--- src/rtl/rx_pkt_parser.sv ---
// Byte-stream packet parser: assembles big-endian words, decodes the packet type and
// commits node-info fields with a one-cycle en_MNI strobe; malformed packets raise pkt_err.
module rx_pkt_parser #(
    parameter int unsigned BYTE_WIDTH = 8,
    parameter int unsigned WORD_WIDTH = 16,
    parameter int unsigned MAX_WORDS  = 16
) (
    input  logic                  clk,
    input  logic                  nrst,
    input  logic [BYTE_WIDTH-1:0] in_byte,
    input  logic                  in_valid,
    input  logic                  in_last,
    output logic                  in_ready,
    output logic [2:0]            fPktType,
    output logic [WORD_WIDTH-1:0] src_id,
    output logic [WORD_WIDTH-1:0] hops,
    output logic [WORD_WIDTH-1:0] ch_ID,
    output logic [WORD_WIDTH-1:0] e_threshold,
    output logic [WORD_WIDTH-1:0] timeslot,
    output logic                  en_MNI,
    output logic                  pkt_err,
    output logic [7:0]            err_cnt
);

    localparam int unsigned CNT_W = $clog2(MAX_WORDS + 1);
    localparam int unsigned ERR_W = 8;

    localparam logic [2:0] T_HB  = 3'b000;
    localparam logic [2:0] T_CHE = 3'b001;
    localparam logic [2:0] T_TS  = 3'b100;
    localparam logic [2:0] T_NONE = 3'b111;

    typedef enum logic [2:0] {
        S_HDR,
        S_LEN,
        S_WHI,
        S_WLO,
        S_EMIT,
        S_DROP
    } state_t;

    state_t                state, state_d;
    logic [2:0]            pkt_type, pkt_type_d;
    logic [CNT_W-1:0]      n_words, n_words_d;
    logic [CNT_W-1:0]      idx, idx_d;
    logic [BYTE_WIDTH-1:0] hi_byte, hi_byte_d;
    logic [WORD_WIDTH-1:0] sh_src, sh_src_d;
    logic [WORD_WIDTH-1:0] sh_hops, sh_hops_d;
    logic [WORD_WIDTH-1:0] sh_ch, sh_ch_d;
    logic [WORD_WIDTH-1:0] sh_eth, sh_eth_d;
    logic [WORD_WIDTH-1:0] sh_ts, sh_ts_d;
    logic                  emit_d;
    logic                  err_d;
    logic                  xfer;
    logic [WORD_WIDTH-1:0] word;

    // Smallest payload that carries every field of the given type
    function automatic logic [BYTE_WIDTH-1:0] min_words(input logic [2:0] t);
        case (t)
            T_HB, T_TS: min_words = BYTE_WIDTH'(3);
            T_CHE:      min_words = BYTE_WIDTH'(2);
            default:    min_words = BYTE_WIDTH'(1);
        endcase
    endfunction

    // Next-state, shadow capture and strobe decode
    always_comb begin
        state_d    = state;
        pkt_type_d = pkt_type;
        n_words_d  = n_words;
        idx_d      = idx;
        hi_byte_d  = hi_byte;
        sh_src_d   = sh_src;
        sh_hops_d  = sh_hops;
        sh_ch_d    = sh_ch;
        sh_eth_d   = sh_eth;
        sh_ts_d    = sh_ts;
        emit_d     = 1'b0;
        err_d      = 1'b0;
        xfer       = in_valid & in_ready;
        word       = WORD_WIDTH'({hi_byte, in_byte});

        case (state)
            S_HDR: begin
                if (xfer) begin
                    pkt_type_d = in_byte[BYTE_WIDTH-1 -: 3];
                    if (in_last) begin
                        err_d = 1'b1;
                    end else begin
                        state_d = S_LEN;
                    end
                end
            end
            S_LEN: begin
                if (xfer) begin
                    n_words_d = CNT_W'(in_byte);
                    idx_d     = '0;
                    if (in_last) begin
                        err_d   = 1'b1;
                        state_d = S_HDR;
                    end else if (in_byte == '0 || in_byte > BYTE_WIDTH'(MAX_WORDS)
                                 || in_byte < min_words(pkt_type)) begin
                        state_d = S_DROP;
                    end else begin
                        state_d = S_WHI;
                    end
                end
            end
            S_WHI: begin
                if (xfer) begin
                    hi_byte_d = in_byte;
                    if (in_last) begin
                        err_d   = 1'b1;
                        state_d = S_HDR;
                    end else begin
                        state_d = S_WLO;
                    end
                end
            end
            S_WLO: begin
                if (xfer) begin
                    // Route the completed word into the shadow its type maps it to
                    case (idx)
                        CNT_W'(0): sh_src_d = word;
                        CNT_W'(1): begin
                            if (pkt_type == T_HB) sh_hops_d = word;
                            if (pkt_type == T_CHE || pkt_type == T_TS) sh_ch_d = word;
                        end
                        CNT_W'(2): begin
                            if (pkt_type == T_HB) sh_eth_d = word;
                            if (pkt_type == T_TS) sh_ts_d = word;
                        end
                        default: ;
                    endcase
                    if (idx == n_words - CNT_W'(1)) begin
                        if (in_last) begin
                            emit_d  = 1'b1;
                            state_d = S_EMIT;
                        end else begin
                            state_d = S_DROP;
                        end
                    end else if (in_last) begin
                        err_d   = 1'b1;
                        state_d = S_HDR;
                    end else begin
                        idx_d   = idx + CNT_W'(1);
                        state_d = S_WHI;
                    end
                end
            end
            S_EMIT: state_d = S_HDR;
            S_DROP: begin
                if (xfer && in_last) begin
                    err_d   = 1'b1;
                    state_d = S_HDR;
                end
            end
            default: state_d = S_HDR;
        endcase
    end

    // State, shadows and registered outputs; fields commit on the edge into EMIT
    always_ff @(posedge clk) begin
        if (!nrst) begin
            state       <= S_HDR;
            pkt_type    <= T_NONE;
            n_words     <= '0;
            idx         <= '0;
            hi_byte     <= '0;
            sh_src      <= '0;
            sh_hops     <= '0;
            sh_ch       <= '0;
            sh_eth      <= '0;
            sh_ts       <= '0;
            in_ready    <= 1'b1;
            fPktType    <= T_NONE;
            src_id      <= '0;
            hops        <= '0;
            ch_ID       <= '0;
            e_threshold <= '0;
            timeslot    <= '0;
            en_MNI      <= 1'b0;
            pkt_err     <= 1'b0;
            err_cnt     <= '0;
        end else begin
            state    <= state_d;
            pkt_type <= pkt_type_d;
            n_words  <= n_words_d;
            idx      <= idx_d;
            hi_byte  <= hi_byte_d;
            sh_src   <= sh_src_d;
            sh_hops  <= sh_hops_d;
            sh_ch    <= sh_ch_d;
            sh_eth   <= sh_eth_d;
            sh_ts    <= sh_ts_d;
            in_ready <= (state_d != S_EMIT);
            en_MNI   <= emit_d;
            pkt_err  <= err_d;
            if (err_d && err_cnt != '1) begin
                err_cnt <= err_cnt + ERR_W'(1);
            end
            if (emit_d) begin
                fPktType <= pkt_type;
                src_id   <= sh_src_d;
                if (pkt_type == T_HB) begin
                    hops        <= sh_hops_d;
                    e_threshold <= sh_eth_d;
                end
                if (pkt_type == T_CHE || pkt_type == T_TS) begin
                    ch_ID <= sh_ch_d;
                end
                if (pkt_type == T_TS) begin
                    timeslot <= sh_ts_d;
                end
            end
        end
    end

endmodule

--- config.mk ---
export PLATFORM = asap7
export DESIGN_NAME = rx_pkt_parser
export DESIGN_NICKNAME = d
export VERILOG_FILES = /design/src/rtl/rx_pkt_parser.sv
export SDC_FILE = /design/constraint.sdc
export NUM_CORES = 1
export LEC_CHECK = 0
export BUFFER_PORTS_ARGS = -buffer_cell BUFx2_ASAP7_75t_R
export CORE_MARGIN = 1.5
export CORE_UTILIZATION = 45
export CORNER = TC
export DETAILED_ROUTE_END_ITERATION = 16
export HOLD_SLACK_MARGIN = 5.0
export PLACE_DENSITY = 0.65
export SLEW_MARGIN = 20
export SYNTH_ARGS = -nofsm -noshare
export SYNTH_HDL_FRONTEND = slang
export SYNTH_SLANG_ARGS = --single-unit
--- constraint.sdc ---
# times in ps, capacitances in fF
create_clock -name clk -period 400 [get_ports clk]
set_input_delay 40 -clock clk [delete_from_list [all_inputs] [get_ports clk]]
set_output_delay 40 -clock clk [all_outputs]
set_load 10 [all_outputs]
--- asap7_excerpts/config.mk ---
# Excerpt of asap7/config.mk
# A value set with ?= is a default, which the design's own settings replace.
export DONT_USE_CELLS          = *x1p*_ASAP7* *xp*_ASAP7*
export DONT_USE_CELLS          += SDF* ICG*
export IO_PLACER_H             ?= M4
export IO_PLACER_V             ?= M5
export PLACE_DENSITY ?= 0.60
export MIN_ROUTING_LAYER       ?= M2
export MIN_CLK_ROUTING_LAYER   ?= M4
export MAX_ROUTING_LAYER       ?= M7
--- asap7_excerpts/tech.lef ---
# Excerpt of asap7/lef/asap7_tech_1x_201209.lef
LAYER M1
  TYPE ROUTING ;
  DIRECTION VERTICAL ;
  PITCH 0.036 ;
  WIDTH 0.018 ;
END M1
LAYER M2
  TYPE ROUTING ;
  DIRECTION HORIZONTAL ;
  WIDTH 0.018 ;
  PITCH 0.045 0.036 ;
END M2
LAYER M3
  TYPE ROUTING ;
  DIRECTION VERTICAL ;
  PITCH 0.036 ;
  WIDTH 0.018 ;
END M3
LAYER M4
  TYPE ROUTING ;
  DIRECTION HORIZONTAL ;
  PITCH 0.048 ;
  WIDTH 0.024 ;
END M4
LAYER M5
  TYPE ROUTING ;
  DIRECTION VERTICAL ;
  PITCH 0.048 ;
  WIDTH 0.024 ;
END M5
LAYER M6
  TYPE ROUTING ;
  DIRECTION HORIZONTAL ;
  PITCH 0.064 ;
  WIDTH 0.032 ;
END M6
LAYER M7
  TYPE ROUTING ;
  DIRECTION VERTICAL ;
  PITCH 0.064 ;
  WIDTH 0.032 ;
  TYPE ROUTING ;
  DIRECTION VERTICAL ;
END M7
# Excerpt of asap7/lef/asap7sc7p5t_28_R_1x_220121a.lef
SITE asap7sc7p5t
  CLASS CORE ;
  SIZE 0.054 BY 0.270 ;
END asap7sc7p5t
--- asap7_excerpts/setRC.tcl ---
# Excerpt of asap7/setRC.tcl
# kohm/um and fF/um, for estimates until the routed wires are extracted.
set_layer_rc -layer M2 -resistance 4.62311E-02 -capacitance 1.84542E-01
set_layer_rc -layer M3 -resistance 3.63251E-02 -capacitance 1.53955E-01
set_layer_rc -layer M4 -resistance 2.03083E-02 -capacitance 1.89434E-01
set_layer_rc -layer M5 -resistance 1.93005E-02 -capacitance 1.71593E-01
set_layer_rc -layer M6 -resistance 1.18619E-02 -capacitance 1.76146E-01
set_layer_rc -layer M7 -resistance 1.25311E-02 -capacitance 1.47030E-01
set_wire_rc -signal -resistance 3.23151E-02 -capacitance 1.73323E-01
set_wire_rc -clock -resistance 5.13971E-02 -capacitance 1.44549E-01
--- asap7_excerpts/cells.lib ---
/* Parts of the Liberty data used for synthesis and timing (excerpt, values as in the source). It
   holds, for a selection of cell families, the type with the most instances after synthesis of the
   first run. It also covers part of the worst setup path after layout of the first run. Some of
   that path's arcs have their delay table, with only the index points near the path's slews and
   loads. Where several tables fit an arc's edges, the slowest sets its delay; tables that set no
   delay on this path are left out. The other tables are samples, cut to their first index points.
   Units and nominal conditions, the same in each file, are given once. Other cells, attributes and
   tables are omitted. */
/* asap7/lib/NLDM/asap7sc7p5t_AO_RVT_TT_nldm_211120.lib.gz */
library (asap7sc7p5t_AO_RVT_TT_nldm_211120) {
  delay_model : table_lookup;
  capacitive_load_unit (1,ff);
  leakage_power_unit : "1pW";
  time_unit : "1ps";
  voltage_unit : "1V";
  nom_temperature : 25;
  nom_voltage : 0.7;
  operating_conditions (PVT_0P7V_25C) {
    process : 1;
    temperature : 25;
    voltage : 0.7;
  }
  lu_table_template (delay_template_7x7_x1) {
    variable_1 : input_net_transition;
    variable_2 : total_output_net_capacitance;
  }
  cell (AO211x2_ASAP7_75t_R) {
    area : 0.23328;
    pin (Y) {
      direction : output;
      function : "(A1 * A2) + (B) + (C)";
      timing () {
        related_pin : "C";
        timing_sense : positive_unate;
        timing_type : combinational;
        when : "(A1 * !A2 * !B)";
        cell_rise (delay_template_7x7_x1) {
          index_1 ("20, 40");
          index_2 ("1.44, 2.88, 5.76, 11.52");
          values ( \
            "26.2996, 29.9172, 36.2178, 47.943", \
            "32.4685, 36.096, 42.4712, 54.2034" \
          );
        }
      }
    }
    pin (A1) {
      direction : input;
      capacitance : 0.904652;
      rise_capacitance : 0.889725;
      fall_capacitance : 0.904652;
    }
    pin (A2) {
      direction : input;
      capacitance : 0.85239;
      rise_capacitance : 0.844793;
      fall_capacitance : 0.85239;
    }
    pin (B) {
      direction : input;
      capacitance : 0.820134;
      rise_capacitance : 0.806436;
      fall_capacitance : 0.820134;
    }
    pin (C) {
      direction : input;
      capacitance : 0.859869;
      rise_capacitance : 0.859869;
      fall_capacitance : 0.858046;
    }
  }
}
/* asap7/lib/NLDM/asap7sc7p5t_INVBUF_RVT_TT_nldm_220122.lib.gz */
library (asap7sc7p5t_INVBUF_RVT_TT_nldm_211120) {
  lu_table_template (delay_template_7x7_x1) {
    variable_1 : input_net_transition;
    variable_2 : total_output_net_capacitance;
  }
  cell (BUFx6f_ASAP7_75t_R) {
    area : 0.1458;
    pin (Y) {
      direction : output;
      function : "A";
      timing () {
        related_pin : "A";
        timing_sense : positive_unate;
        timing_type : combinational;
        cell_rise (delay_template_7x7_x1) {
          index_1 ("40, 80, 160");
          index_2 ("2.88, 5.76, 11.52, 23.04");
          values ( \
            "24.7103, 27.1907, 31.4782, 39.4574", \
            "31.5073, 34.1041, 38.4662, 46.4557", \
            "40.4254, 43.3018, 47.886, 55.9021" \
          );
        }
      }
    }
    pin (A) {
      direction : input;
      capacitance : 1.20287;
      rise_capacitance : 1.20169;
      fall_capacitance : 1.20287;
    }
  }
  cell (INVx1_ASAP7_75t_R) {
    area : 0.04374;
    leakage_power () {
      value : 51.1588;
    }
    pin (Y) {
      direction : output;
      function : "!A";
    }
    pin (A) {
      direction : input;
      capacitance : 0.619928;
      rise_capacitance : 0.619928;
      fall_capacitance : 0.619647;
    }
  }
}
/* asap7/lib/NLDM/asap7sc7p5t_OA_RVT_TT_nldm_211120.lib.gz */
library (asap7sc7p5t_OA_RVT_TT_nldm_211120) {
  lu_table_template (delay_template_7x7_x1) {
    variable_1 : input_net_transition;
    variable_2 : total_output_net_capacitance;
  }
  cell (OA211x2_ASAP7_75t_R) {
    area : 0.11664;
    leakage_power () {
      value : 158.446;
    }
    pin (Y) {
      direction : output;
      function : "(A1 * B * C) + (A2 * B * C)";
    }
    pin (A1) {
      direction : input;
      capacitance : 0.488092;
      rise_capacitance : 0.483123;
      fall_capacitance : 0.488092;
    }
    pin (A2) {
      direction : input;
      capacitance : 0.516908;
      rise_capacitance : 0.516651;
      fall_capacitance : 0.516908;
    }
    pin (B) {
      direction : input;
      capacitance : 0.393812;
      rise_capacitance : 0.393812;
      fall_capacitance : 0.387549;
    }
    pin (C) {
      direction : input;
      capacitance : 0.404454;
      rise_capacitance : 0.404454;
      fall_capacitance : 0.395856;
    }
  }
  cell (OA21x2_ASAP7_75t_R) {
    area : 0.10206;
    pin (Y) {
      direction : output;
      function : "(A1 * B) + (A2 * B)";
      timing () {
        related_pin : "A1";
        timing_sense : positive_unate;
        timing_type : combinational;
        cell_fall (delay_template_7x7_x1) {
          index_1 ("10, 20, 40");
          index_2 ("1.44, 2.88, 5.76");
          values ( \
            "25.1168, 28.5936, 34.3381", \
            "27.6404, 31.1131, 36.8611", \
            "32.2388, 35.7356, 41.5246" \
          );
        }
      }
    }
    pin (A1) {
      direction : input;
      capacitance : 0.554684;
      rise_capacitance : 0.547145;
      fall_capacitance : 0.554684;
    }
    pin (A2) {
      direction : input;
      capacitance : 0.584891;
      rise_capacitance : 0.583924;
      fall_capacitance : 0.584891;
    }
    pin (B) {
      direction : input;
      capacitance : 0.572654;
      rise_capacitance : 0.572654;
      fall_capacitance : 0.565111;
    }
  }
}
/* asap7/lib/NLDM/asap7sc7p5t_SEQ_RVT_TT_nldm_220123.lib */
library (asap7sc7p5t_SEQ_RVT_TT_nldm_220123) {
  lu_table_template (delay_template_7x7) {
    variable_1 : input_net_transition;
    variable_2 : total_output_net_capacitance;
  }
  power_lut_template (passive_power_template_7x1) {
    variable_1 : input_transition_time;
  }
  cell (DFFHQNx1_ASAP7_75t_R) {
    area : 0.2916;
    leakage_power () {
      value : 229.737;
    }
    pin (QN) {
      direction : output;
      function : "IQN";
      timing () {
        related_pin : "CLK";
        timing_sense : non_unate;
        timing_type : rising_edge;
        cell_rise (delay_template_7x7) {
          index_1 ("10, 20, 40");
          index_2 ("5.76, 11.52");
          values ( \
            "74.7336, 98.3684", \
            "77.9935, 101.628", \
            "83.3979, 107.046" \
          );
        }
      }
    }
    pin (CLK) {
      direction : input;
      capacitance : 0.474736;
      rise_capacitance : 0.474467;
      fall_capacitance : 0.474736;
      internal_power () {
        when : "(!D * !QN)";
        fall_power (passive_power_template_7x1) {
          index_1 ("5, 10, 20");
          values ( \
            "0.573837, 0.570405, 0.564506" \
          );
        }
      }
    }
    pin (D) {
      direction : input;
      capacitance : 0.558822;
      rise_capacitance : 0.558822;
      fall_capacitance : 0.555706;
    }
    ff (IQN,IQNN) {
      clocked_on : "CLK";
      next_state : "!D";
    }
  }
}
/* asap7/lib/NLDM/asap7sc7p5t_SIMPLE_RVT_TT_nldm_211120.lib.gz */
library (asap7sc7p5t_SIMPLE_RVT_TT_nldm_211120) {
  lu_table_template (delay_template_7x7_x1) {
    variable_1 : input_net_transition;
    variable_2 : total_output_net_capacitance;
  }
  power_lut_template (power_template_7x7_x1) {
    variable_1 : input_transition_time;
    variable_2 : total_output_net_capacitance;
  }
  cell (AND2x2_ASAP7_75t_R) {
    area : 0.08748;
    leakage_power () {
      value : 149.786;
    }
    pin (Y) {
      direction : output;
      function : "(A * B)";
    }
    pin (A) {
      direction : input;
      capacitance : 0.483326;
      rise_capacitance : 0.483326;
      fall_capacitance : 0.470103;
    }
    pin (B) {
      direction : input;
      capacitance : 0.526322;
      rise_capacitance : 0.526025;
      fall_capacitance : 0.526322;
    }
  }
  cell (AND3x2_ASAP7_75t_R) {
    area : 0.10206;
    pin (Y) {
      direction : output;
      function : "(A * B * C)";
      timing () {
        related_pin : "B";
        timing_sense : positive_unate;
        timing_type : combinational;
        cell_rise (delay_template_7x7_x1) {
          index_1 ("40, 80, 160");
          index_2 ("1.44, 2.88, 5.76");
          values ( \
            "35.785, 40.0174, 47.0362", \
            "42.7308, 47.1305, 54.3106", \
            "52.5649, 57.1398, 64.5052" \
          );
        }
      }
    }
    pin (A) {
      direction : input;
      capacitance : 0.590458;
      rise_capacitance : 0.589166;
      fall_capacitance : 0.590458;
    }
    pin (B) {
      direction : input;
      capacitance : 0.550805;
      rise_capacitance : 0.550805;
      fall_capacitance : 0.539369;
    }
    pin (C) {
      direction : input;
      capacitance : 0.584114;
      rise_capacitance : 0.584114;
      fall_capacitance : 0.571866;
    }
  }
  cell (AND4x2_ASAP7_75t_R) {
    area : 0.11664;
    pin (Y) {
      direction : output;
      function : "(A * B * C * D)";
      timing () {
        related_pin : "C";
        timing_sense : positive_unate;
        timing_type : combinational;
        cell_rise (delay_template_7x7_x1) {
          index_1 ("5, 10, 20");
          index_2 ("1.44, 2.88");
          values ( \
            "35.3745, 40.118", \
            "36.4583, 41.1861", \
            "38.2882, 43.0265" \
          );
        }
      }
    }
    pin (A) {
      direction : input;
      capacitance : 0.594102;
      rise_capacitance : 0.593134;
      fall_capacitance : 0.594102;
    }
    pin (B) {
      direction : input;
      capacitance : 0.551155;
      rise_capacitance : 0.551155;
      fall_capacitance : 0.540222;
    }
    pin (C) {
      direction : input;
      capacitance : 0.548683;
      rise_capacitance : 0.548683;
      fall_capacitance : 0.536434;
    }
    pin (D) {
      direction : input;
      capacitance : 0.565816;
      rise_capacitance : 0.565816;
      fall_capacitance : 0.553128;
    }
  }
  cell (NAND2x1_ASAP7_75t_R) {
    area : 0.08748;
    leakage_power () {
      value : 91.2355;
    }
    pin (Y) {
      direction : output;
      function : "(!A) + (!B)";
      internal_power () {
        related_pin : "B";
        rise_power (power_template_7x7_x1) {
          index_1 ("5, 10, 20");
          index_2 ("0.72, 1.44");
          values ( \
            "0.193895, 0.201608", \
            "0.186267, 0.19231", \
            "0.178721, 0.183319" \
          );
        }
      }
    }
    pin (A) {
      direction : input;
      capacitance : 0.990183;
      rise_capacitance : 0.990183;
      fall_capacitance : 0.953971;
    }
    pin (B) {
      direction : input;
      capacitance : 0.990331;
      rise_capacitance : 0.988843;
      fall_capacitance : 0.990331;
    }
  }
  cell (NOR2x1_ASAP7_75t_R) {
    area : 0.08748;
    pin (Y) {
      direction : output;
      function : "(!A * !B)";
      timing () {
        related_pin : "B";
        timing_sense : negative_unate;
        timing_type : combinational;
        cell_fall (delay_template_7x7_x1) {
          index_1 ("20, 40");
          index_2 ("0.72, 1.44");
          values ( \
            "11.6821, 14.8341", \
            "15.2783, 19.5744" \
          );
        }
      }
    }
    pin (A) {
      direction : input;
      capacitance : 1.00136;
      rise_capacitance : 0.963743;
      fall_capacitance : 1.00136;
    }
    pin (B) {
      direction : input;
      capacitance : 1.01718;
      rise_capacitance : 1.01718;
      fall_capacitance : 1.01471;
    }
  }
}
---- Cells and area after synthesis of the first run, for the excerpt's cell types ----
cells by type
  cell type         number  area (um^2)
  DFFHQNx1          198     57.737
  NAND2x1           126     11.022
  AND2x2            122     10.673
  INVx1             122     5.336
  OA211x2           89      10.381
  OA21x2            55      5.613
  NOR2x1            30      2.624
  BUFx6f            7       1.021
  AO211x2           1       0.233
  AND4x2            1       0.117
  AND3x2            1       0.102
  other types (29)  264     27.585
  all cells         1016    132.445

---- Cell delays on the worst setup path of the routed design of the first run ----
Loads are pin plus wire capacitance. Wire resistance can move a delay away from a plain table lookup.
launch
  path kind ............................... flip-flop to flip-flop
  launch clock arrival .................... 87.0 ps
arc by arc
  cell type  timing arc  edges         input wire delay (ps)  input transition (ps)  fanout  load capacitance (fF)  cell delay (ps)  arrival at the output (ps)
  DFFHQNx1   CLK to QN   rise to rise  0.0                    19.9                   7       5.93                   78.5             165.5
  AND3x2     B to Y      rise to rise  0.4                    63.8                   2       2.24                   42.2             208.1
  AND4x2     C to Y      rise to rise  0.2                    19.1                   2       2.11                   40.2             248.5
  AO211x2    C to Y      rise to rise  0.2                    20.0                   5       3.56                   31.3             279.9
  AND5x2     D to Y      rise to rise  0.4                    22.6                   23      18.94                  78.1             358.4
  BUFx6f     A to Y      rise to rise  7.3                    102.2                  10      11.03                  40.3             406.1
  NOR2x1     B to Y      rise to fall  1.2                    23.6                   1       0.69                   12.2             419.4
  OA21x2     A1 to Y     fall to fall  0.1                    14.4                   1       0.67                   24.3             443.8
at the end point
  arrival ................................. 443.9 ps
  data required time ...................... 482.1 ps
  setup slack ............................. 38.2 ps

==> impl_metrics.py, run 1 <==
metrics = {
    "floorplanning": {
        "core_um2": 291,
        "dieArea_um2": 406,
        "rows": 63,
        "start_util": 0.455,
        "die_x_um": 20.2,
        "pin_count": 106,
        "fp.dieH_um": 20.2,
    },
    "synth": {
        "ys_ff_latch": 198,
        "synthAdderAreaFrac": 0,
        "synth_seq_area_share": 0.436,
        "netlist_instances": 1016,
        "ys.flop_type": "DFFHQNx1",
        "yosys.area_share.simple": 0.261,
        "netlist_area_um2": 132,
        "synthArstFlopShare": 0,
        "post_synth_num_cell_types": 40,
        "synth_compound_area_frac": 0.193,
        "synth_nets": 1028,
        "synth_area_per_cell_um2": 0.130,
        "synthXorXnorAreaFrac": 0.00859,
        "ys_warn_count": 1,
        "synth_comb_area_leader": "simple AND/OR/NAND/NOR gates",
    },
    "power": {
        "p_comb_frac": 0.043,
        "p_switching_uw": 290,
        "vdd_drop_max_uv": 2780,
        "clkPwrFrac": 0.430,
        "p_seq_frac": 0.527,
        "p_leak_uw": 0.152,
        "p_sw_frac": 0.258,
        "p_int_uw": 832,
        "powerDensity_nw_per_um2": 7660,
    },
    "final_layout": {
        "fin_nets": 1097,
        "fin_util": 0.503,
        "seq_area_um2": 57.7,
        "layout-drive-gt1-share": 0.418,
        "area_growth_pct": 10.5,
        "multi_input_area_um2": 61.4,
        "insertedDiodeCount": 0,
        "nFillCells": 1516,
    },
    "run_status": {
        "status": "finished, final reports clean",
    },
    "sta": {
        "drv_slew": 0,
        "period_minus_slack_ps": 362,
        "post-route-period-util": 0.905,
        "hold_viol_final": 0,
        "rsz0062_at_grt": "false",
        "slew_headroom": 0.437,
        "worst_pin_slew_ps": 180,
        "clock_skew_ps": 8.24,
        "setup_violations": 0,
        "finalSetupTns_ps": 0,
        "fmax_mhz": 2760,
    },
    "job": {
        "maxCapViolCount": 0,
    },
    "route": {
        "postRouteAntennaNets": 0,
        "wl_mm": 2.52,
        "wire_per_inst_um": 2.06,
        "drt_iter0_drc": 159,
        "wl_m3_mm": 1.21,
        "drtPass1Iterations": 4,
        "wl_m2_mm": 1.08,
        "wl_m4_um": 163,
        "vias": 8479,
        "viasPerCell": 6.93,
        "drc": 0,
    },
    "worst_hold_path": {
        "hold_path.class": "primary input to flop",
    },
    "clock_tree": {
        "postCtsResizedCells": 0,
        "cts.clk_slew.worst_paths_ps": 21,
        "clock-sinks": 198,
        "cts_root_buf": "BUFx4",
        "insertion_delay_ps": 89,
        "cts_tree": "built",
        "cts_made_buffers": 17,
        "clk_path_buf_depth": 2,
        "htree_levels": 4,
    },
    "place": {
        "dp_hpwl_mm": 1.69,
        "gp_congestion": 0.539,
        "io_buffers": 105,
    },
    "critical_path": {
        "crit_chain": "AND3x2 > AND4x2 > AO211x2 > AND5x2 > BUFx6f > NOR2x1 > OA21x2",
        "worstPathArrival_ps": 444,
        "slowest_delay_ps": 78,
        "cp-start-kind": "flop",
        "critical_path_class": "flop to flop",
        "crit_required_ps": 482,
        "cpMaxStageDelayCell": "DFFHQNx1",
        "cp_max_fo": 23,
        "end_kind": "flop",
    },
    "global_routing": {
        "grt_pass1_wl_mm": 3.92,
        "grt_max_degree": 68,
        "track_usage": 0.0746,
        "overflow": 0,
        "grt_pass1_vias": 7708,
    },
}
-- repair_timing --
item                                   CTS  global route
endpoints found under the hold margin    4             5
hold buffers                             4             3
setup buffers                            0             0
-- critical path: cells and delay by family (launching register included) --
kind | cells | cell delay [ps]
AND/OR/NAND/NOR | 4 | 173
flip-flops | 1 | 78
AO/OA/AOI/OAI | 2 | 56
buffers and inverters | 1 | 40
-- power groups by stage --
stage	registers (uW)	clock network [uW]	logic [uW]
final	591	482	48.2
after global routing	591	505	50.6
after CTS	592	489	47.9
after detailed placement	615	0	47.1
after global placement	615	0	47.0
after floorplan	612	0	42.5
-- metrics by stage --
stage / hold slack, ps / instances / setup slack, ps / total power [uW] / cell area (um^2)
final: 12.4 / 1224 / 38.2 / 1120 / 146
after detailed placement: 61.9 / 1185 / 44.9 / 662 / 138
after global routing: 8.47 / 1224 / 23.9 / 1150 / 146
after floorplan: 59.4 / 1016 / 78.6 / 654 / 132
after global placement: 62.2 / 1185 / 47.1 / 662 / 138
after CTS: 5.85 / 1221 / 38.7 / 1130 / 146
-- state kept, by name (all words and copies together) (netlist names), 5 cells and up --
| register | flops |
|---|---|
| e_threshold | 16 |
| src_id | 16 |
| idx | 5 |
| sh_ch | 16 |
| sh_eth | 16 |
| n_words | 5 |
| hops | 16 |
| sh_src | 16 |
| hi_byte | 8 |
| sh_ts | 16 |
| timeslot | 16 |
| ch_ID | 16 |
| err_cnt | 8 |
| sh_hops | 16 |
-- cells by family (layout without fill, tap and decap cells) --
group	after synthesis	after routing
flip-flops	198	198
AND/OR/NAND/NOR	376	376
AO/OA/AOI/OAI	224	224
XOR/XNOR	7	7
buffers and inverters	211	293
-- routing by layer --
layer / share of wire / GRT usage
M3: 0.48 / 0.150
M4: 0.065 / 0.0226
M7: 0 / 0
M5: 0.025 / 0.0168
M6: 0 / 0
M2: 0.43 / 0.174
-- synthesized netlist by cell type, types with 2 or more instances --
master | n | area share
XNOR2x2 | 2 | 0.0024
AND5x2 | 2 | 0.0044
BUFx6f | 7 | 0.0077
AOI21x1 | 38 | 0.033
AND5x1 | 2 | 0.0018
AND3x1 | 25 | 0.017
BUFx4f | 2 | 0.0018
AO21x1 | 23 | 0.015
OA31x2 | 3 | 0.0050
AOI211x1 | 3 | 0.0040
BUFx12f | 4 | 0.0079
OAI21x1 | 5 | 0.0044
AND2x2 | 122 | 0.081
XOR2x2 | 4 | 0.0048
INVx2 | 2 | 0.00088
OA21x2 | 55 | 0.042
OR2x2 | 5 | 0.0033
NAND3x1 | 6 | 0.0073
INVx1 | 122 | 0.040
AO32x1 | 3 | 0.0026
OA211x2 | 89 | 0.078
BUFx2 | 59 | 0.032
BUFx3 | 14 | 0.0092
OR3x1 | 9 | 0.0059
NAND2x1 | 126 | 0.083
NOR2x1 | 30 | 0.020
AO31x2 | 2 | 0.0035
AND4x1 | 34 | 0.026
OR4x1 | 10 | 0.0077
DFFHQNx1 | 198 | 0.44
-- layout by cell type, fill, tap and decap left out, drive strengths merged --
| master | instances |
|---|---|
| CKINVDC | 9 |
| BUF | 154 |
| AOI221 | 1 |
| NOR3 | 1 |
| OR5 | 1 |
| AO31 | 2 |
| XOR2 | 4 |
| INV | 130 |
| OR3 | 9 |
| OR2 | 5 |
| NAND3 | 6 |
| XNOR2 | 3 |
| AND2 | 122 |
| NOR2 | 30 |
| AND5 | 4 |
| OA21 | 55 |
| AOI21 | 38 |
| OAI21 | 5 |
| DFFHQN | 198 |
| AND4 | 35 |
| OA31 | 3 |
| OR4 | 11 |
| NAND2 | 126 |
| AO211 | 1 |
| AO21 | 23 |
| AND3 | 26 |
| AO221 | 1 |
| AO32 | 3 |
| AOI211 | 3 |
| OA211 | 89 |
-- path summary, 6_finish.rpt --
kind	startpoint	to	slack (ps)	depth (start not counted)
hold / removal	in_byte[3]	hi_byte[3]	12	2
hold reg to reg	err_cnt[6]	err_cnt[6]	62	1
setup / recovery	n_words[1]	ch_ID[8]	38	7
setup reg to reg	n_words[1]	ch_ID[8]	38	7
-- final cells by class --
cell class	instances	share of cell area
clock buffers	18	0.0260
clock inverters	14	0.0247
inverters	125	0.0377
multi-input cells	607	0.419
flip-flops and latches	198	0.394
well taps	126	0.0251
repair buffers	136	0.0730
No activity file was read; power rests on OpenSTA's default activity.
==> run 2: changes to the inputs <==
--- a/config.mk
+++ b/config.mk
@@ -6,7 +6,6 @@
 export NUM_CORES = 1
 export LEC_CHECK = 0
 export BUFFER_PORTS_ARGS = -buffer_cell BUFx2_ASAP7_75t_R
-export CORE_MARGIN = 1.5
 export CORE_UTILIZATION = 45
 export CORNER = TC
 export DETAILED_ROUTE_END_ITERATION = 16
==> run 2 against run 1 <==
Effect of this change:
- flip-flop and latch count unchanged
- clock-buffer cell count unchanged
- first-iteration DRC count increased by 64%
- via count increased by 1.6%
==> impl_metrics.py, run 2 (same netlist as run 1, synthesis figures left out) <==
metrics = {
    "run_status": {
        "status": "finished, final reports clean",
    },
    "global_routing": {
        "overflow": 0,
        "grt_pass1_wl_mm": 3.88,
        "grt_pass1_vias": 7722,
        "grt_max_degree": 58,
        "track_usage": 0.0819,
    },
    "final_layout": {
        "multi_input_area_um2": 61.4,
        "layout-drive-gt1-share": 0.418,
        "nFillCells": 1485,
        "mostFrequentLayoutCell": "DFFHQNx1",
        "fin_util": 0.500,
        "area_growth_pct": 10.0,
        "seq_area_um2": 57.7,
        "insertedDiodeCount": 0,
        "fin_nets": 1097,
        "final_cell_mix": "DFFHQNx1, NAND2x1, INVx1, AND2x2, BUFx2",
    },
    "critical_path": {
        "worstPathArrival_ps": 445,
        "cp-start-kind": "flop",
        "crit_required_ps": 473,
        "end_kind": "flop",
        "cp_max_fo": 49,
        "critical_path_class": "flop to flop",
    },
    "floorplanning": {
        "rows": 63,
        "fp.dieH_um": 19.2,
        "pin_count": 106,
        "die_x_um": 19.2,
        "core_um2": 291,
        "dieArea_um2": 367,
        "start_util": 0.455,
    },
    "clock_tree": {
        "cts_tree": "built",
        "clk_path_buf_depth": 2,
        "htree_levels": 4,
        "cts.clk_slew.worst_paths_ps": 20,
        "insertion_delay_ps": 90,
        "postCtsResizedCells": 0,
        "hold_buffers": 5,
        "cts_made_buffers": 17,
        "cts_setup_buffers": 0,
        "cts_root_buf": "BUFx4",
        "clock-sinks": 198,
    },
    "sta": {
        "fmax_mhz": 2690,
        "post-route-period-util": 0.931,
        "slew_headroom": 0.434,
        "worst_pin_slew_ps": 181,
        "drv_slew": 0,
        "period_minus_slack_ps": 372,
        "finalSetupTns_ps": 0,
        "rsz0062_at_grt": "false",
        "setup_violations": 0,
        "clock_skew_ps": 8.97,
        "hold_viol_final": 0,
    },
    "place": {
        "io_buffers": 105,
        "dp_hpwl_mm": 1.66,
        "gp_congestion": 0.546,
    },
    "route": {
        "wl_m4_um": 167,
        "vias": 8618,
        "drc": 0,
        "wire_per_inst_um": 2.02,
        "viasPerCell": 7.04,
        "drt_iter0_drc": 261,
        "wl_m2_mm": 1.06,
        "wl_m3_mm": 1.18,
        "drtPass1Iterations": 4,
        "postRouteAntennaNets": 0,
        "wl_mm": 2.47,
        "top_layer_used": "M5",
    },
    "worst_hold_path": {
        "hold_path.class": "primary input to flop",
    },
    "power": {
        "vdd_drop_max_uv": 3000,
        "p_leak_uw": 0.152,
        "powerDensity_nw_per_um2": 7600,
    },
    "job": {
        "maxCapViolCount": 0,
    },
}
## run 2: critical path, stage by stage (launching register included)
cell and delay (ps):
DFFHQNx1 79, AND3x2 42, XNOR2x1 26, AOI211x1 42, OR4x1 56, BUFx6f 34, NAND2x1 23, OA211x2 29
## run 2: final cells by class
type,instances,share of cell area
Tap cell,126,0.0252
Clock inverter,14,0.0219
Clock buffer,18,0.0245
Inverter,125,0.0379
Sequential cell,198,0.396
Timing Repair Buffer,136,0.0732
Multi-Input combinational cell,607,0.421
## run 2: layer usage
metal  up-vias  global-route usage
M3         383               0.158
M2        4688               0.200
M1        3466                   -
M4          81              0.0209
M5           0              0.0218
M6           0                   0
M7           -                   0
## run 2: stage by stage
| stage | cell area (um^2) | cells | setup WS [ps] | hold slack, ps | total power, uW |
|---|---|---|---|---|---|
| 4_1_cts | 146 | 1221 | 39.3 | 5.43 | 1110 |
| 6_report | 146 | 1224 | 27.7 | 11.6 | 1110 |
| 3_3_place_gp | 138 | 1184 | 44.5 | 61.9 | 661 |
| 2_1_floorplan | 132 | 1016 | 78.6 | 59.4 | 654 |
| 3_5_place_dp | 138 | 1184 | 41.0 | 62.8 | 661 |
| 5_1_grt | 146 | 1224 | 5.02 | 9.49 | 1130 |
## run 2: worst paths after layout
path	startpoint	endpoint	slack [ps]	depth (start not counted)
setup / recovery	n_words[1]	hops[8]	28	7
hold / removal	in_byte[4]	n_words[4]	12	2
setup reg to reg	n_words[1]	hops[8]	28	7
hold reg to reg	err_cnt[6]	err_cnt[6]	64	1
## run 2: power breakdown
part	leakage, uW	switching (uW)	internal (uW)	total, uW
logic	0.101	31.1	16.8	48.0
clock network	0.00769	255	214	468
registers	0.0433	4.16	587	591
total	0.152	290	817	1110
==> run 3: changes to the inputs <==
--- a/config.mk
+++ b/config.mk
@@ -6,11 +6,13 @@
 export NUM_CORES = 1
 export LEC_CHECK = 0
 export BUFFER_PORTS_ARGS = -buffer_cell BUFx2_ASAP7_75t_R
+export CELL_PAD_IN_SITES_DETAIL_PLACEMENT = 0
+export CELL_PAD_IN_SITES_GLOBAL_PLACEMENT = 1
 export CORE_UTILIZATION = 45
 export CORNER = TC
 export DETAILED_ROUTE_END_ITERATION = 16
 export HOLD_SLACK_MARGIN = 5.0
-export PLACE_DENSITY = 0.65
+export PLACE_DENSITY_LB_ADDON = 0.1
 export SLEW_MARGIN = 20
 export SYNTH_ARGS = -nofsm -noshare
 export SYNTH_HDL_FRONTEND = slang
==> run 3 against run 2 <==
Effect of this change:
- die area stayed put
- first-iteration DRC count grew 10%
- worst setup slack got worse by 12 ps
- combinational power fell by 0.8%
- cell count fell by 0.33%
- critical endpoint is now hops[9]
- highest routed layer unchanged
==> impl_metrics.py, run 3 (same netlist as run 1, synthesis figures left out) <==
metrics = {
    "run_status": {
        "status": "finished, final reports clean",
    },
    "floorplanning": {
        "start_util": 0.455,
        "fp.dieH_um": 19.2,
        "dieArea_um2": 367,
        "core_um2": 291,
        "die_x_um": 19.2,
        "pin_count": 106,
        "rows": 63,
    },
    "route": {
        "wire_per_inst_um": 2.08,
        "viasPerCell": 6.94,
        "wl_mm": 2.53,
        "drt_iter0_drc": 288,
        "vias": 8464,
        "drtPass1Iterations": 5,
        "drc": 0,
        "postRouteAntennaNets": 0,
    },
    "clock_tree": {
        "cts_setup_buffers": 0,
        "clock-sinks": 198,
        "insertion_delay_ps": 88,
        "cts_root_buf": "BUFx4",
        "cts_made_buffers": 17,
        "cts_tree": "built",
        "clk_path_buf_depth": 2,
        "htree_levels": 4,
        "cts.clk_slew.worst_paths_ps": 21,
    },
    "power": {
        "p_leak_uw": 0.152,
        "powerDensity_nw_per_um2": 7960,
        "vdd_drop_max_uv": 3610,
    },
    "critical_path": {
        "critical_path_class": "flop to flop",
        "crit_required_ps": 473,
        "crit_chain": "INVx1 > OR4x1 > AO31x2 > OR4x1 > BUFx6f > NAND2x1 > OA211x2",
        "cp-start-kind": "flop",
        "slowest_delay_ps": 85,
        "path_delay_family": "simple AND/OR/NAND/NOR gates",
        "worstPathArrival_ps": 457,
        "path_buf_inv": 2,
        "end_kind": "flop",
        "cp_max_fo": 64,
        "cpMaxStageDelayCell": "DFFHQNx1",
        "path_common_cell": "OR4x1",
    },
    "sta": {
        "rsz0062_at_grt": "false",
        "drv_slew": 0,
        "post-route-period-util": 0.960,
        "fmax_mhz": 2600,
        "hold_viol_final": 0,
        "worst_pin_slew_ps": 184,
        "clock_skew_ps": 6.64,
        "setup_violations": 0,
        "period_minus_slack_ps": 384,
        "slew_headroom": 0.424,
        "finalSetupTns_ps": 0,
    },
    "global_routing": {
        "grt_max_degree": 86,
        "overflow": 0,
        "grt_pass1_wl_mm": 3.90,
        "track_usage": 0.0840,
        "grt_pass1_vias": 7618,
    },
    "place": {
        "gp_congestion": 0.537,
        "io_buffers": 105,
        "dp_hpwl_mm": 1.65,
    },
    "final_layout": {
        "mostFrequentLayoutCell": "DFFHQNx1",
        "area_growth_pct": 9.86,
        "fin_util": 0.500,
        "final_cell_mix": "DFFHQNx1, NAND2x1, INVx1, AND2x2, BUFx2",
        "seq_area_um2": 57.8,
        "nFillCells": 1580,
        "layout-drive-gt1-share": 0.417,
        "fin_nets": 1093,
        "insertedDiodeCount": 0,
        "multi_input_area_um2": 61.4,
    },
    "worst_hold_path": {
        "hold_path.class": "primary input to flop",
    },
    "job": {
        "maxCapViolCount": 0,
    },
}
run 3: cell types whose count changed in the layout (fill, tap and decap cells not counted), sizes merged:
cell / delta
CKINVDC: -3
INV: -1
run 3: power breakdown:
group	internal (uW)	switching (uW)
combinational	16.2	31.3
clock	281	237
sequential	588	4.29
run 3: worst paths after layout:
check	startpoint	endpoint	slack, ps	depth (start not counted)
worst max-delay path	idx[1]	hops[9]	16	7
worst min-delay path	in_byte[3]	n_words[3]	11	2
worst max register to register	idx[1]	hops[9]	16	7
worst min register to register	err_cnt[6]	err_cnt[6]	62	1
run 3: repair_timing:
| action | 4_1_cts | 5_1_grt |
|---|---|---|
| hold buffers | 3 | 3 |
| gates resized for setup | 0 | 1 |
| endpoints found under the setup margin | 0 | 5 |
| hold endpoints to repair | 3 | 3 |
run 3: metrics by stage:
stage / power, uW / cells / instance area, um^2 / setup WS [ps] / hold WS [ps]
2_1_floorplan: 654 / 1016 / 132 / 78.6 / 59.4
3_3_place_gp: 662 / 1182 / 138 / 38.6 / 61.9
3_5_place_dp: 661 / 1182 / 138 / 36.4 / 61.6
4_1_cts: 1160 / 1217 / 145 / 31.2 / 5.22
5_1_grt: 1180 / 1220 / 146 / 5.97 / 6.43
6_report: 1160 / 1220 / 146 / 16.1 / 11.1
run 3: metal layers:
metal,routed length (um),track usage
M2,1140,0.210
M3,1160,0.158
M4,164,0.0230
M5,61,0.0207
M6,0,0
M7,0,0
run 3: cell type report:
cell class | instances | share of cell area
Clock buffer | 22 | 0.0344
Clock inverter | 10 | 0.0130
Sequential cell | 198 | 0.397
Tap cell | 126 | 0.0253
Multi-Input combinational cell | 607 | 0.422
Timing Repair Buffer | 132 | 0.0708
Inverter | 125 | 0.0380
run 3: worst register-to-register path, stage delays in order, from the launching register on:
cell      delay [ps]
DFFHQNx1          85
INVx1             35
OR4x1             44
AO31x2            28
OR4x1             43
BUFx6f            30
NAND2x1           74
OA211x2           31
